**src/rtl/imem_loader.sv**
```systemverilog
`default_nettype none
// +----------------------------------------------------------------------------+
// | imem_loader: packs a byte stream big-endian into 32-bit words and writes   |
// | them to instruction memory while holding the CPU. Optional trailing XOR    |
// | checksum byte when IMEM_LOADER_CHECKSUM_EN is defined.                     |
// | Revision: 1.0                                                              |
// +----------------------------------------------------------------------------+
module imem_loader #(
  parameter int NUM_WORDS = 64,
  parameter int ADDR_W    = 8
) (
  input  logic              clk,
  input  logic              rst,
  input  logic              start,
  input  logic              byte_valid,
  input  logic [7:0]        byte_data,
  output logic              byte_ready,
  output logic              we,
  output logic [ADDR_W-1:0] waddr,
  output logic [31:0]       wdata,
  output logic              cpu_hold,
  output logic              busy,
  output logic              done,
  output logic              err
);

  localparam int WCNT_W = $clog2(NUM_WORDS + 1);

  typedef enum logic [2:0] {
    S_IDLE  = 3'd0,
    S_LOAD  = 3'd1,
    S_WRITE = 3'd2,
    S_CHECK = 3'd3,
    S_DONE  = 3'd4
  } state_t;

  state_t            state_q, state_d;
  logic [1:0]        byte_cnt;
  logic [WCNT_W-1:0] word_cnt;
  logic              hs;
  logic              last_word;

  assign hs        = byte_valid && byte_ready;
  assign last_word = (word_cnt == WCNT_W'(NUM_WORDS - 1));

  always_ff @(posedge clk) begin
    if (rst) state_q <= S_IDLE;
    else     state_q <= state_d;
  end

  // Every output here is a pure decode of the state register.
  always_comb begin
    state_d    = state_q;
    byte_ready = 1'b0;
    we         = 1'b0;
    busy       = 1'b0;
    done       = 1'b0;
    unique case (state_q)
      S_IDLE: if (start) state_d = S_LOAD;
      S_LOAD: begin
        byte_ready = 1'b1;
        busy       = 1'b1;
        if (hs && byte_cnt == 2'd3) state_d = S_WRITE;
      end
      S_WRITE: begin
        we   = 1'b1;
        busy = 1'b1;
        if (last_word) begin
`ifdef IMEM_LOADER_CHECKSUM_EN
          state_d = S_CHECK;
`else
          state_d = S_DONE;
`endif
        end else begin
          state_d = S_LOAD;
        end
      end
      S_CHECK: begin
        byte_ready = 1'b1;
        busy       = 1'b1;
        if (hs) state_d = S_DONE;
      end
      S_DONE: begin
        done = 1'b1;
        if (start) state_d = S_LOAD;
      end
      default: state_d = S_IDLE;
    endcase
  end

  assign cpu_hold = busy;

  always_ff @(posedge clk) begin
    if (rst) begin
      byte_cnt <= 2'd0;
      word_cnt <= '0;
      waddr    <= '0;
      wdata    <= 32'd0;
    end else begin
      case (state_q)
        S_IDLE, S_DONE: begin
          if (start) begin
            byte_cnt <= 2'd0;
            word_cnt <= '0;
            waddr    <= '0;
          end
        end
        S_LOAD: begin
          if (hs) begin
            case (byte_cnt)
              2'd0:    wdata[31:24] <= byte_data;
              2'd1:    wdata[23:16] <= byte_data;
              2'd2:    wdata[15:8]  <= byte_data;
              default: wdata[7:0]   <= byte_data;
            endcase
            byte_cnt <= byte_cnt + 2'd1;
          end
        end
        S_WRITE: begin
          waddr    <= waddr + ADDR_W'(4);
          word_cnt <= word_cnt + WCNT_W'(1);
        end
        default: ;
      endcase
    end
  end

`ifdef IMEM_LOADER_CHECKSUM_EN
  logic [7:0] csum;

  // Running XOR of image bytes, compared against the single trailing byte.
  always_ff @(posedge clk) begin
    if (rst) begin
      csum <= 8'd0;
      err  <= 1'b0;
    end else begin
      case (state_q)
        S_IDLE, S_DONE: begin
          if (start) begin
            csum <= 8'd0;
            err  <= 1'b0;
          end
        end
        S_LOAD:  if (hs) csum <= csum ^ byte_data;
        S_CHECK: if (hs) err <= (byte_data != csum);
        default: ;
      endcase
    end
  end
`else
  assign err = 1'b0;
`endif

endmodule
`default_nettype wire
```
**config.mk**
```make
export PLATFORM = ihp-sg13g2
export DESIGN_NAME = imem_loader
export DESIGN_NICKNAME = d
export VERILOG_FILES = /design/src/rtl/imem_loader.sv
export SDC_FILE = /design/constraint.sdc
export NUM_CORES = 1
export LEC_CHECK = 0
export BUFFER_PORTS_ARGS = -buffer_cell sg13g2_buf_2
export CELL_PAD_IN_SITES_DETAIL_PLACEMENT = 1
export CELL_PAD_IN_SITES_GLOBAL_PLACEMENT = 1
export CORE_ASPECT_RATIO = 0.7
export CORE_UTILIZATION = 44
export CTS_BUF_LIST = sg13g2_buf_8
export DETAILED_ROUTE_END_ITERATION = 8
export GPL_ROUTABILITY_DRIVEN = 0
export MAX_ROUTING_LAYER = Metal4
export PLACE_DENSITY = 0.82
export SLEW_MARGIN = 20
export SYNTH_ARGS = -nofsm -noshare
export SYNTH_HDL_FRONTEND = slang
export SYNTH_SLANG_ARGS = --single-unit
```
**constraint.sdc**
```tcl
create_clock -name clk -period 1.4 [get_ports clk]
set_clock_uncertainty 0.05 [all_clocks]
set_input_delay 0.28 -clock clk [delete_from_list [all_inputs] [get_ports clk]]
set_output_delay 0.28 -clock clk [all_outputs]
set_load 0.1 [all_outputs]
```
# After elaboration in Yosys (flattened, before gate mapping)
# Cells that the tools add are included.
[op_classes] add_sub_neg=3 multipliers=0 div_mod_pow=0 magnitude_cmp=0 eq_ne=12 n_shift=0 mux=16 bitwise=1 n_reduce_logical=17
[ops] operator="3-bit AND reduction" count=6
[ops] operator="8-bit one-hot mux with 2 select lines" count=1
[ops] operator="7-bit one-hot mux with 2 select lines" count=1
[ops] operator="3-bit two-way mux" count=4
[ops] operator="3-bit one-hot mux with 4 select lines" count=1
[ops] operator="8-bit by 3-bit adder with 8-bit output, second input constant" count=1
[ops] operator="8-bit two-way mux" count=1
[ops] operator="7-bit by 1-bit adder with 7-bit output, second input constant" count=1
[ops] operator="7-bit by 6-bit equality test with 1-bit output, second input constant" count=1
[ops] operator="7-bit two-way mux" count=1
[ops] operator="3-bit by 2-bit equality test with 1-bit output, second input constant" count=2
[ops] operator="2-bit inequality test, second input constant" count=3
[ops] operator="3-bit OR reduction" count=2
[ops] operator="2-bit equality test, second input constant" count=2
[ops] operator="1-bit two-way mux" count=4
[ops] operator="2-bit two-way mux" count=2
[ops] operator="2-bit one-hot mux with 2 select lines" count=1
[ops] operator="2-bit nonzero test" count=2
[ops] operator="2-bit OR reduction" count=2
[ops] operator="3-bit by 1-bit equality test with 1-bit output, second input constant" count=1
[ops] operator="3-bit equality test, second input constant" count=1
[ops] operator="3-bit zero test" count=1
[ops] operator="2-bit by 1-bit adder with 2-bit output, second input constant" count=1
[ops] operator="2-bit by 1-bit equality test with 1-bit output, second input constant" count=1
[ops] operator="other kinds (5)" count=6
[totals] register_bits=52 latchBits=0 ram_bits=0 mem_bits_ro=0 input_bits=12 output_inout_bits=46 elab_cells=57 n_memories=0

# Logic depth before layout (Yosys ltp)
# Gate-level depths: netlist of the first run.
[logic_depth] word_depth=7 ltp_mapped=6 mapped_depth_nobuf=4

# Least setup slack after synthesis of the first run
# No wires, ideal clock.
[synth_timing] path_type="register to output" from="register state_q[0]" to="output port cpu_hold" t_arrival_ns=1.420 required_ns=1.070 path_slack_ns=-0.350 stages_incl_launch_ff=5 path_buffers=2 cell_sequence="dfrbpq_1 buf_8 nor2_1 nor2_1 buf_1"
[synth_between] elab_chain_len=3
[synth_lines] element="start: declaration" line="37" text="state_t state_q, state_d;"
[synth_lines] element="start signal: assignment" line="48" text="else state_q <= state_d;"
[synth_lines] element="3-bit by 1-bit equality test with 1-bit output or 3-bit by 2-bit equality test with 1-bit output (tied branches)" line="58" text="unique case (state_q)"
[synth_lines] element="3-bit OR reduction (no source line) *"
[synth_lines] element="1-bit two-way mux *" line="58"
[synth_lines] element="end: declaration" line="21" text="output logic cpu_hold,"
# Every way passes the cells marked *; elsewhere a longest branch is shown, timed or not.

# Worst setup path after layout of the first run
[layout_timing] from="register state_q[0]" to="output port busy"
[layout_between] elab_chain_len=3
[layout_lines] element="3-bit by 1-bit equality test with 1-bit output or 3-bit by 2-bit equality test with 1-bit output (tied branches)" line="58"
[layout_lines] element="3-bit OR reduction (no source line) *"
[layout_lines] element="1-bit two-way mux *" line="58"
[layout_lines] element="end: declaration" line="22" text="output logic busy,"
# Marks and branches as above.

==> results.yml, run 1 <==
outcome:
  status: "completed"
floorplanning:
  rows: 22
  die_area_um2: 18700
  nWellTaps: 0
  fp.dieH_um: 120
  ios: 58
  start_util_pct: 45.1
  die_x_um: 156
  core_um2: 10100
power_and_ir_drop:
  switchingPower_mw: 0.531
  p_int_mw: 2.48
  p_leak_nw: 260
  pwr-share-seq_pct: 65.2
  p_sw_share_pct: 17.6
  p_total_mw: 3.01
  p_per_area_nw_per_um2: 535
  vdd_drop_max_mv: 7.95
  combinationalPowerShare_pct: 6.6
  p_clk_share_pct: 28.2
clock_tree:
  postCtsSetupBuffers: 0
  cts_tree: "done"
  cts.clk_slew.worst_paths_ns: 0.03
  clock-sinks: 50
  cts_resized: 0
  h-tree-depth: 3
  cts_buffers: 9
  cts_root_buf: "buf_8"
  hold_buffers: 0
  clk_latency_ns: 0.17
  cts_max_path_buffers: 2
route:
  wl_um: 9640
  firstDrtPassIters: 4
  dr_total_vias: 2161
  drtIter0Drc: 98
  antenna_left: 0
  wl_per_cell_um: 24.0
  viasPerCell: 5.38
  drc: 0
placed_design:
  post-dp-hpwl_um: 7570
  io_buffers: 54
  dpl.cell_count: 387
  pre_cts_slack_ns: 0.135
setup_path:
  critPathCaptureType: "primary output"
  crit_path_max_fanout: 8
  startpoint_type: "flip-flop"
  worstSetupPathType: "flip-flop to primary output"
  cpMaxStageDelayCell: "dfrbpq_1"
  slowest_delay_ns: 0.28
  path_cells: "nor2_1 -> buf_1 -> nor2_2 -> buf_2"
  cp_data_arrival_time_ns: 0.96
  worstPathRequired_ns: 1.07
synth:
  yosysWarnings: 1
  ys_seq_area_share_pct: 54.0
  synthFlopType: "dfrbpq_1"
  synth_cell_types: 33
  syn_inst: 278
  yosys_register_bits: 50
  netlist_area_um2: 4530
  synth_area_per_cell_um2: 16.3
sta:
  fmax_mhz: 777
  setup_tns_ns: 0
  hold_violations: 0
  fin_crit_sh_pct: 91.9
  setup_viol: 0
  drv_fanout: 0
  rsz0062_at_grt: "no"
  hold-worst-slack_ns: 0.247
  drv_slew: 0
  post-route-min-period_ns: 1.29
  relSlewSlack_pct: 89.5
  max_slew.worst_pin.slew_ns: 0.263
  setup_ws_ns: 0.113
layout:
  syn_to_final_growth_pct: 24.0
  final_cells: 402
  antenna_cells: 0
  nets: 410
  drive_above_1_share_pct: 20.4
  nFillCells: 699
  layout_commonest_cell: "buf_2"
  layout_common_cells: "55 x buf_2, 50 x dfrbpq_1, 50 x tiehi"
worst_hold_path:
  hp-class: "flip-flop to flip-flop"
grt:
  antenna_found_initial: 0
  track_usage_pct: 9.97
  first_global_vias: 2397
  grt_pass1_wl_um: 15300
  grt_max_degree: 9
  grt-ovfl-total: 0
run:
  cap_violations: 0
path summary, 6_finish.rpt:
path                                               start                     end  slack, ns  cells past startpoint
worst max-delay path             state_q[0]$_SDFFE_PP0P_                    busy       0.11                      4
worst min-delay path               wdata[8]$_SDFFE_PP0P_   wdata[8]$_SDFFE_PP0P_       0.25                      2
worst max register to register  byte_cnt[0]$_SDFFE_PP0P_  wdata[22]$_SDFFE_PP0P_       0.14                      5
worst min register to register     wdata[8]$_SDFFE_PP0P_   wdata[8]$_SDFFE_PP0P_       0.25                      2
sequential cells by signal (all words and copies together) (netlist names):
signal	cells
wdata	32
word_cnt	7
waddr	6
state_q	3
byte_cnt	2
layout make-up:
type                    instances  area [µm²]  share of cell area [%]
clock buffers                   9         212                    3.78
clock inverters                 6        32.7                   0.581
inverters                       9        49.0                   0.872
multi-input cells             197        1830                    32.5
flip-flops and latches         50        2450                    43.6
tie cells                      53         385                    6.84
repair buffers                 78         666                    11.8
cells by family (layout without fill, tap and decap cells):
group | after synthesis | in the layout | synth area share (%)
AO/OA/AOI/OAI | 70 | 70 | 15.1
XOR/XNOR | 1 | 1 | 0.320
buffers and inverters | 29 | 102 | 5.40
flip-flops | 50 | 50 | 54.0
multiplexers | 1 | 1 | 0.400
other | 2 | 53 | 0.320
AND/OR/NAND/NOR | 125 | 125 | 24.4
through the flow:
stage               utilization [%]  cell area [µm²]
floorplan                         -             4910
global placement               53.4             5380
detailed placement             53.4             5380
CTS                            55.9             5620
global route                   55.9             5620
finish                         55.9             5620
power by group through the flow:
| stage | Combinational, mW | Sequential (mW) | Clock (mW) |
|---|---|---|---|
| finish | 0.199 | 1.96 | 0.849 |
| global route | 0.217 | 1.96 | 0.921 |
| CTS | 0.198 | 1.96 | 0.873 |
| detailed placement | 0.197 | 1.98 | 0 |
| global placement | 0.194 | 1.98 | 0 |
| floorplan | 0.108 | 2.02 | 0 |
critical path: cells and delay by family (launching register included):
family | cells | cell delay, ns
buf+inv | 2 | 0.34
flops | 1 | 0.28
simple gates | 2 | 0.16
synthesized netlist by cell type (2+ instances only):
cell type | instances | area [µm²]
a21oi_1 | 44 | 399
nor3_1 | 10 | 90.7
nand3_1 | 6 | 54.4
a22oi_1 | 5 | 54.2
a21oi_2 | 4 | 58.1
and2_1 | 3 | 27.2
nand2b_1 | 19 | 172
nand4_1 | 3 | 32.7
buf_1 | 14 | 102
or2_1 | 3 | 27.2
nand2_2 | 9 | 98.0
buf_8 | 2 | 47.2
buf_4 | 2 | 29.0
dfrbpq_1 | 50 | 2450
nor4_2 | 2 | 43.5
o21ai_1 | 13 | 118
inv_1 | 9 | 49.0
nand3b_1 | 2 | 25.4
a21o_1 | 2 | 25.4
nand2_1 | 46 | 334
buf_2 | 2 | 18.1
nor2_1 | 13 | 94.3
a221oi_1 | 2 | 29.0
nor2b_1 | 4 | 36.3
per-layer routing:
layer   GRT usage [%]  up-vias  wire [µm]
Metal5              -        -          0
Metal1              -     1166          -
Metal4              0        0         84
Metal3           11.8       20       4340
Metal2           17.6      975       5220
(Power assumes the default switching activity.)
==> run 2, diff against run 1 <==
==> constraint.sdc (replaced) <==
create_clock -name clk -period 1.2 [get_ports clk]
set_clock_uncertainty 0.05 [all_clocks]
set_input_delay 0.24 -clock clk [delete_from_list [all_inputs] [get_ports clk]]
set_output_delay 0.24 -clock clk [all_outputs]
set_load 0.02 [all_outputs]
==> run 2 against run 1 <==
Power grew 14%. Final cell count grew 0.75%. Design area grew 1.3%. Non-clock buffer count grew 3. Global-route usage is essentially flat. Sequential power grew 17%. Critical path depth is the same. Largest power group unchanged.
==> results.yml, run 2 (synthesis gave the netlist of run 1 again) <==
outcome:
  status: "completed"
route:
  dr_total_vias: 2204
  wl_um: 9610
  wl_per_cell_um: 23.7
  wl_metal4_um: 165
  drc: 0
  drtIter0Drc: 93
  viasPerCell: 5.44
  antenna_left: 0
  firstDrtPassIters: 4
  metal2Wirelength_um: 5260
  wl_metal3_um: 4190
sta:
  fin_crit_sh_pct: 95.1
  drv_fanout: 0
  post-route-min-period_ns: 1.14
  setup_viol: 0
  fmax_mhz: 876
  hold_violations: 0
  drv_slew: 0
  setup_ws_ns: 0.0584
  max_slew.worst_pin.slew_ns: 0.188
  rsz0062_at_grt: "yes"
  relSlewSlack_pct: 92.5
floorplanning:
  die_area_um2: 18700
  fp.dieH_um: 120
  nWellTaps: 0
  core_um2: 10100
  rows: 22
  die_x_um: 156
  ios: 58
  start_util_pct: 45.1
grt:
  track_usage_pct: 10.0
  first_global_vias: 2357
  grt-ovfl-total: 0
  grt_pass1_wl_um: 15100
  antenna_found_initial: 0
  grt_max_degree: 9
layout:
  antenna_cells: 0
  largest_reg_flops: 32
  nets: 413
  drive_above_1_share_pct: 23.0
  regMostFlops: "wdata"
  syn_to_final_growth_pct: 25.6
  layout_commonest_cell: "buf_2"
  final_area_um2: 5690
  multiInputGateArea_um2: 1840
  layout_common_cells: "58 x buf_2, 50 x tiehi, 48 x dfrbpq_1"
  seq_area_um2: 2450
  nFillCells: 714
  top_regs: "wdata x32, word_cnt x7, waddr x6"
power_and_ir_drop:
  p_int_mw: 2.89
  vdd_drop_max_mv: 10.0
  switchingPower_mw: 0.547
  combinationalPowerShare_pct: 4.8
  pwr-share-seq_pct: 66.4
  p_sw_share_pct: 15.9
  p_clk_share_pct: 28.7
  p_leak_nw: 254
  p_per_area_nw_per_um2: 605
clock_tree:
  cts_tree: "done"
  clk_latency_ns: 0.18
  h-tree-depth: 3
  clock-sinks: 50
  cts.clk_slew.worst_paths_ns: 0.03
  cts_buffers: 9
  cts_root_buf: "buf_8"
  postCtsSetupBuffers: 0
  cts_max_path_buffers: 2
  hold_buffers: 0
run:
  cap_violations: 0
placed_design:
  pre_cts_slack_ns: 0.0226
  placement.cell_area_um2: 5420
  post-dp-hpwl_um: 7620
  io_buffers: 54
setup_path:
  crit_path_max_fanout: 8
  worstPathRequired_ns: 0.91
  cp_data_arrival_time_ns: 0.85
  startpoint_type: "flip-flop"
  critPathCaptureType: "primary output"
  worstSetupPathType: "flip-flop to primary output"
worst_hold_path:
  hp-class: "input port to flip-flop"
[run 2: cell count changes in the layout (fill, tap and decap cells not counted), sizes merged]
cell  change
buf       +3
[run 2: metal layers]
layer / up-vias / GRT usage (%) / part of all wire [%]
Metal1: 1173 / - / -
Metal2: 997 / 18.1 / 55
Metal3: 34 / 11.5 / 44
Metal4: 0 / 0 / 1.7
Metal5: - / - / 0
[run 2: layout make-up]
| class | instances | share of cell area (%) |
|---|---|---|
| inverters | 9 | 0.861 |
| clock inverters | 6 | 0.574 |
| multi-input cells | 197 | 32.4 |
| tie cells | 53 | 6.76 |
| clock buffers | 9 | 3.73 |
| flip-flops and latches | 50 | 43.1 |
| repair buffers | 81 | 12.6 |
[run 2: power by group through the flow]
stage               Sequential (mW)  Combinational (mW)  Clock [mW]
CTS                            2.28               0.163        1.02
finish                         2.29               0.167       0.989
global placement               2.31               0.159           0
global route                   2.29               0.189        1.08
detailed placement             2.31               0.161           0
floorplan                      2.31              0.0913           0
[run 2: stage by stage]
step / power (mW) / util [%] / setup TNS (ns) / cells / hold slack [ns]
after floorplan: 2.40 / - / 0 / 329 / 0.225
after global routing: 3.55 / 56.6 / -0.0391 / 405 / 0.209
after global placement: 2.47 / 53.8 / 0 / 390 / 0.237
after CTS: 3.47 / 56.3 / -0.0410 / 405 / 0.199
after detailed placement: 2.47 / 53.8 / 0 / 390 / 0.241
final: 3.44 / 56.6 / 0 / 405 / 0.208
[run 2: critical path, cell delays in order, from the launching register on]
cell and delay, ns:
dfrbpq_1 0.23, buf_4 0.15, inv_1 0.09, nor2_2 0.09, buf_2 0.12
[run 2: worst paths after layout]
kind	from	to	slack, ns	cells after the start
worst max-delay path	state_q[0]$_SDFFE_PP0P_	byte_ready	0.06	4
worst min-delay path	rst	state_q[0]$_SDFFE_PP0P_	0.21	2
worst max register to register	state_q[2]$_SDFFE_PP0P_	wdata[23]$_SDFFE_PP0P_	0.08	5
worst min register to register	wdata[13]$_SDFFE_PP0P_	wdata[13]$_SDFFE_PP0P_	0.25	2
[run 2: repair_timing]
item,CTS,global route
gates cloned,0,0
resized for setup,2,7
setup endpoints to repair,5,15
==> run 3, diff against run 2 <==
BUFFER_PORTS_ARGS = default   (was -buffer_cell sg13g2_buf_2)
CORE_UTILIZATION = 50   (was 44)
DONT_BUFFER_PORTS = 1   (was default)
TNS_END_PERCENT = 30   (was default)
==> run 3 against run 2 <==
Critical path depth up 1. Sequential power about the same. Critical path type is now flip-flop to flip-flop. Global-route usage grew 0.88 points. Setup slack better by 0.022 ns. Final cell count fell by 13%. Die area decreased by 9.0%. Non-clock buffer count down 52. Hold slack lost 0.14 ns. Design area shrank 8.4%. Clock power is 0.8% lower. Maximum frequency grew 1.9%.
==> results.yml, run 3 (synthesis gave the netlist of run 1 again) <==
outcome:
  status: "completed"
grt:
  use_metal3_pct: 12.0
  use_metal2_pct: 20.3
  first_global_vias: 2130
  use_metal4_pct: 0
  grt_max_degree: 50
  grt-busiest-layer: "Metal2"
  track_usage_pct: 10.9
  grt-ovfl-total: 0
  grt_pass1_wl_um: 14400
  antenna_found_initial: 0
floorplanning:
  die_x_um: 149
  rows: 20
  ios: 58
  core_um2: 8560
  fp.dieH_um: 115
  nWellTaps: 0
  die_area_um2: 17100
  start_util_pct: 52.9
layout:
  regMostFlops: "wdata"
  layout_commonest_cell: "tiehi"
  largest_reg_flops: 32
  nets: 361
  nFillCells: 576
  drive_above_1_share_pct: 10.8
  syn_to_final_growth_pct: 15.0
  top_regs: "wdata x32, word_cnt x7, waddr x6"
  antenna_cells: 0
  layout_common_cells: "50 x tiehi, 48 x dfrbpq_1, 46 x nand2_1"
placed_design:
  io_buffers: 0
  post-dp-hpwl_um: 7370
setup_path:
  worstSetupPathType: "flip-flop to flip-flop"
  cp_data_arrival_time_ns: 1.13
  worstPathRequired_ns: 1.21
  reg2reg_from: "state_q[1]$_SDFFE_PP0P_"
  critPathCaptureType: "flip-flop"
  path_delay_family: "simple AND/OR/NAND/NOR gates"
  slowest_delay_ns: 0.22
  worstSetupStartpoint: "state_q[1]$_SDFFE_PP0P_"
  worst-path-buf-inv: 1
  crit_path_max_fanout: 8
  reg2reg_slack_ns: 0.08
  startpoint_type: "flip-flop"
  path_cells: "or2_1 -> nor3_2 -> buf_2 -> nand2b_1 -> a21oi_1"
  cpMaxStageDelayCell: "dfrbpq_2"
route:
  wl_per_cell_um: 26.8
  drc: 0
  wl_um: 9450
  wl_metal3_um: 4250
  dr_total_vias: 2015
  metal2Wirelength_um: 5040
  antenna_left: 0
  drtIter0Drc: 73
  viasPerCell: 5.71
  wl_metal4_um: 165
  firstDrtPassIters: 4
run:
  cap_violations: 0
sta:
  setup_viol: 0
  hold_violations: 0
  rsz0062_at_grt: "no"
  fin_crit_sh_pct: 93.3
  post-route-min-period_ns: 1.12
  fmax_mhz: 893
  setup_tns_ns: 0
  hold-worst-slack_ns: 0.0710
  drv_fanout: 0
  relSlewSlack_pct: 91.2
  max_slew.worst_pin.slew_ns: 0.222
  drv_slew: 0
clock_tree:
  clk_latency_ns: 0.17
  cts_buffers: 9
  hold_buffers: 0
  h-tree-depth: 3
  cts.clk_slew.worst_paths_ns: 0.03
  clock-sinks: 50
  cts_max_path_buffers: 2
  cts_tree: "done"
  cts_root_buf: "buf_8"
worst_hold_path:
  hp-start: "rst"
  hp-class: "input port to flip-flop"
power_and_ir_drop:
  p_leak_nw: 195
  vdd_drop_max_mv: 16.4
  p_per_area_nw_per_um2: 649
run 3: cell count changes in the layout (fill, tap and decap cells not counted), sizes merged:
cell / before / now
buf: 90 / 38
run 3: stage by stage:
stage	utilization [%]	instance area (µm²)	std cells	total power, mW	worst slack, ns
2_1_floorplan	-	4900	329	2.40	0.121
3_3_place_gp	57.7	4940	337	2.41	0.0756
3_5_place_dp	57.7	4940	337	2.41	0.0583
4_1_cts	60.7	5200	353	3.40	0.0141
5_1_grt	60.8	5210	353	3.48	0.0111
6_report	60.8	5210	353	3.38	0.0800
run 3: area by class of cell:
cell class | instances | area (µm²) | area share (%)
flip-flops and latches | 50 | 2450 | 47.1
clock buffers | 9 | 212 | 4.07
clock inverters | 6 | 32.7 | 0.627
multi-input cells | 197 | 1830 | 35.1
inverters | 9 | 49.0 | 0.940
tie cells | 53 | 385 | 7.38
repair buffers | 29 | 252 | 4.84
run 3: per-layer routing:
layer,share of wire (%),vias to the layer above
Metal1,-,1071
Metal2,53,907
Metal3,45,37
Metal4,1.7,0
Metal5,0,-
run 3: report_power, final:
part,switching (mW),internal [mW],total (mW)
Sequential,0.0175,2.28,2.30
Clock,0.414,0.567,0.981
Combinational,0.0730,0.0305,0.104
Total,0.504,2.88,3.38
run 3: repair_timing:
action                                 4_1_cts  5_1_grt
endpoints found under the hold margin        0        0
setup endpoints to repair                    5       15
resized for setup                            4        3
setup buffers                                1        0
pin swaps                                    0        0
run 3: worst paths after layout:
check                                           endpoint  depth (start not counted)
worst max-delay path               wdata[0]$_SDFFE_PP0P_                          5
worst min-delay path            word_cnt[2]$_SDFFE_PP0P_                          1
worst min register to register  word_cnt[4]$_SDFFE_PP0P_                          1
worst max register to register     wdata[0]$_SDFFE_PP0P_                          5
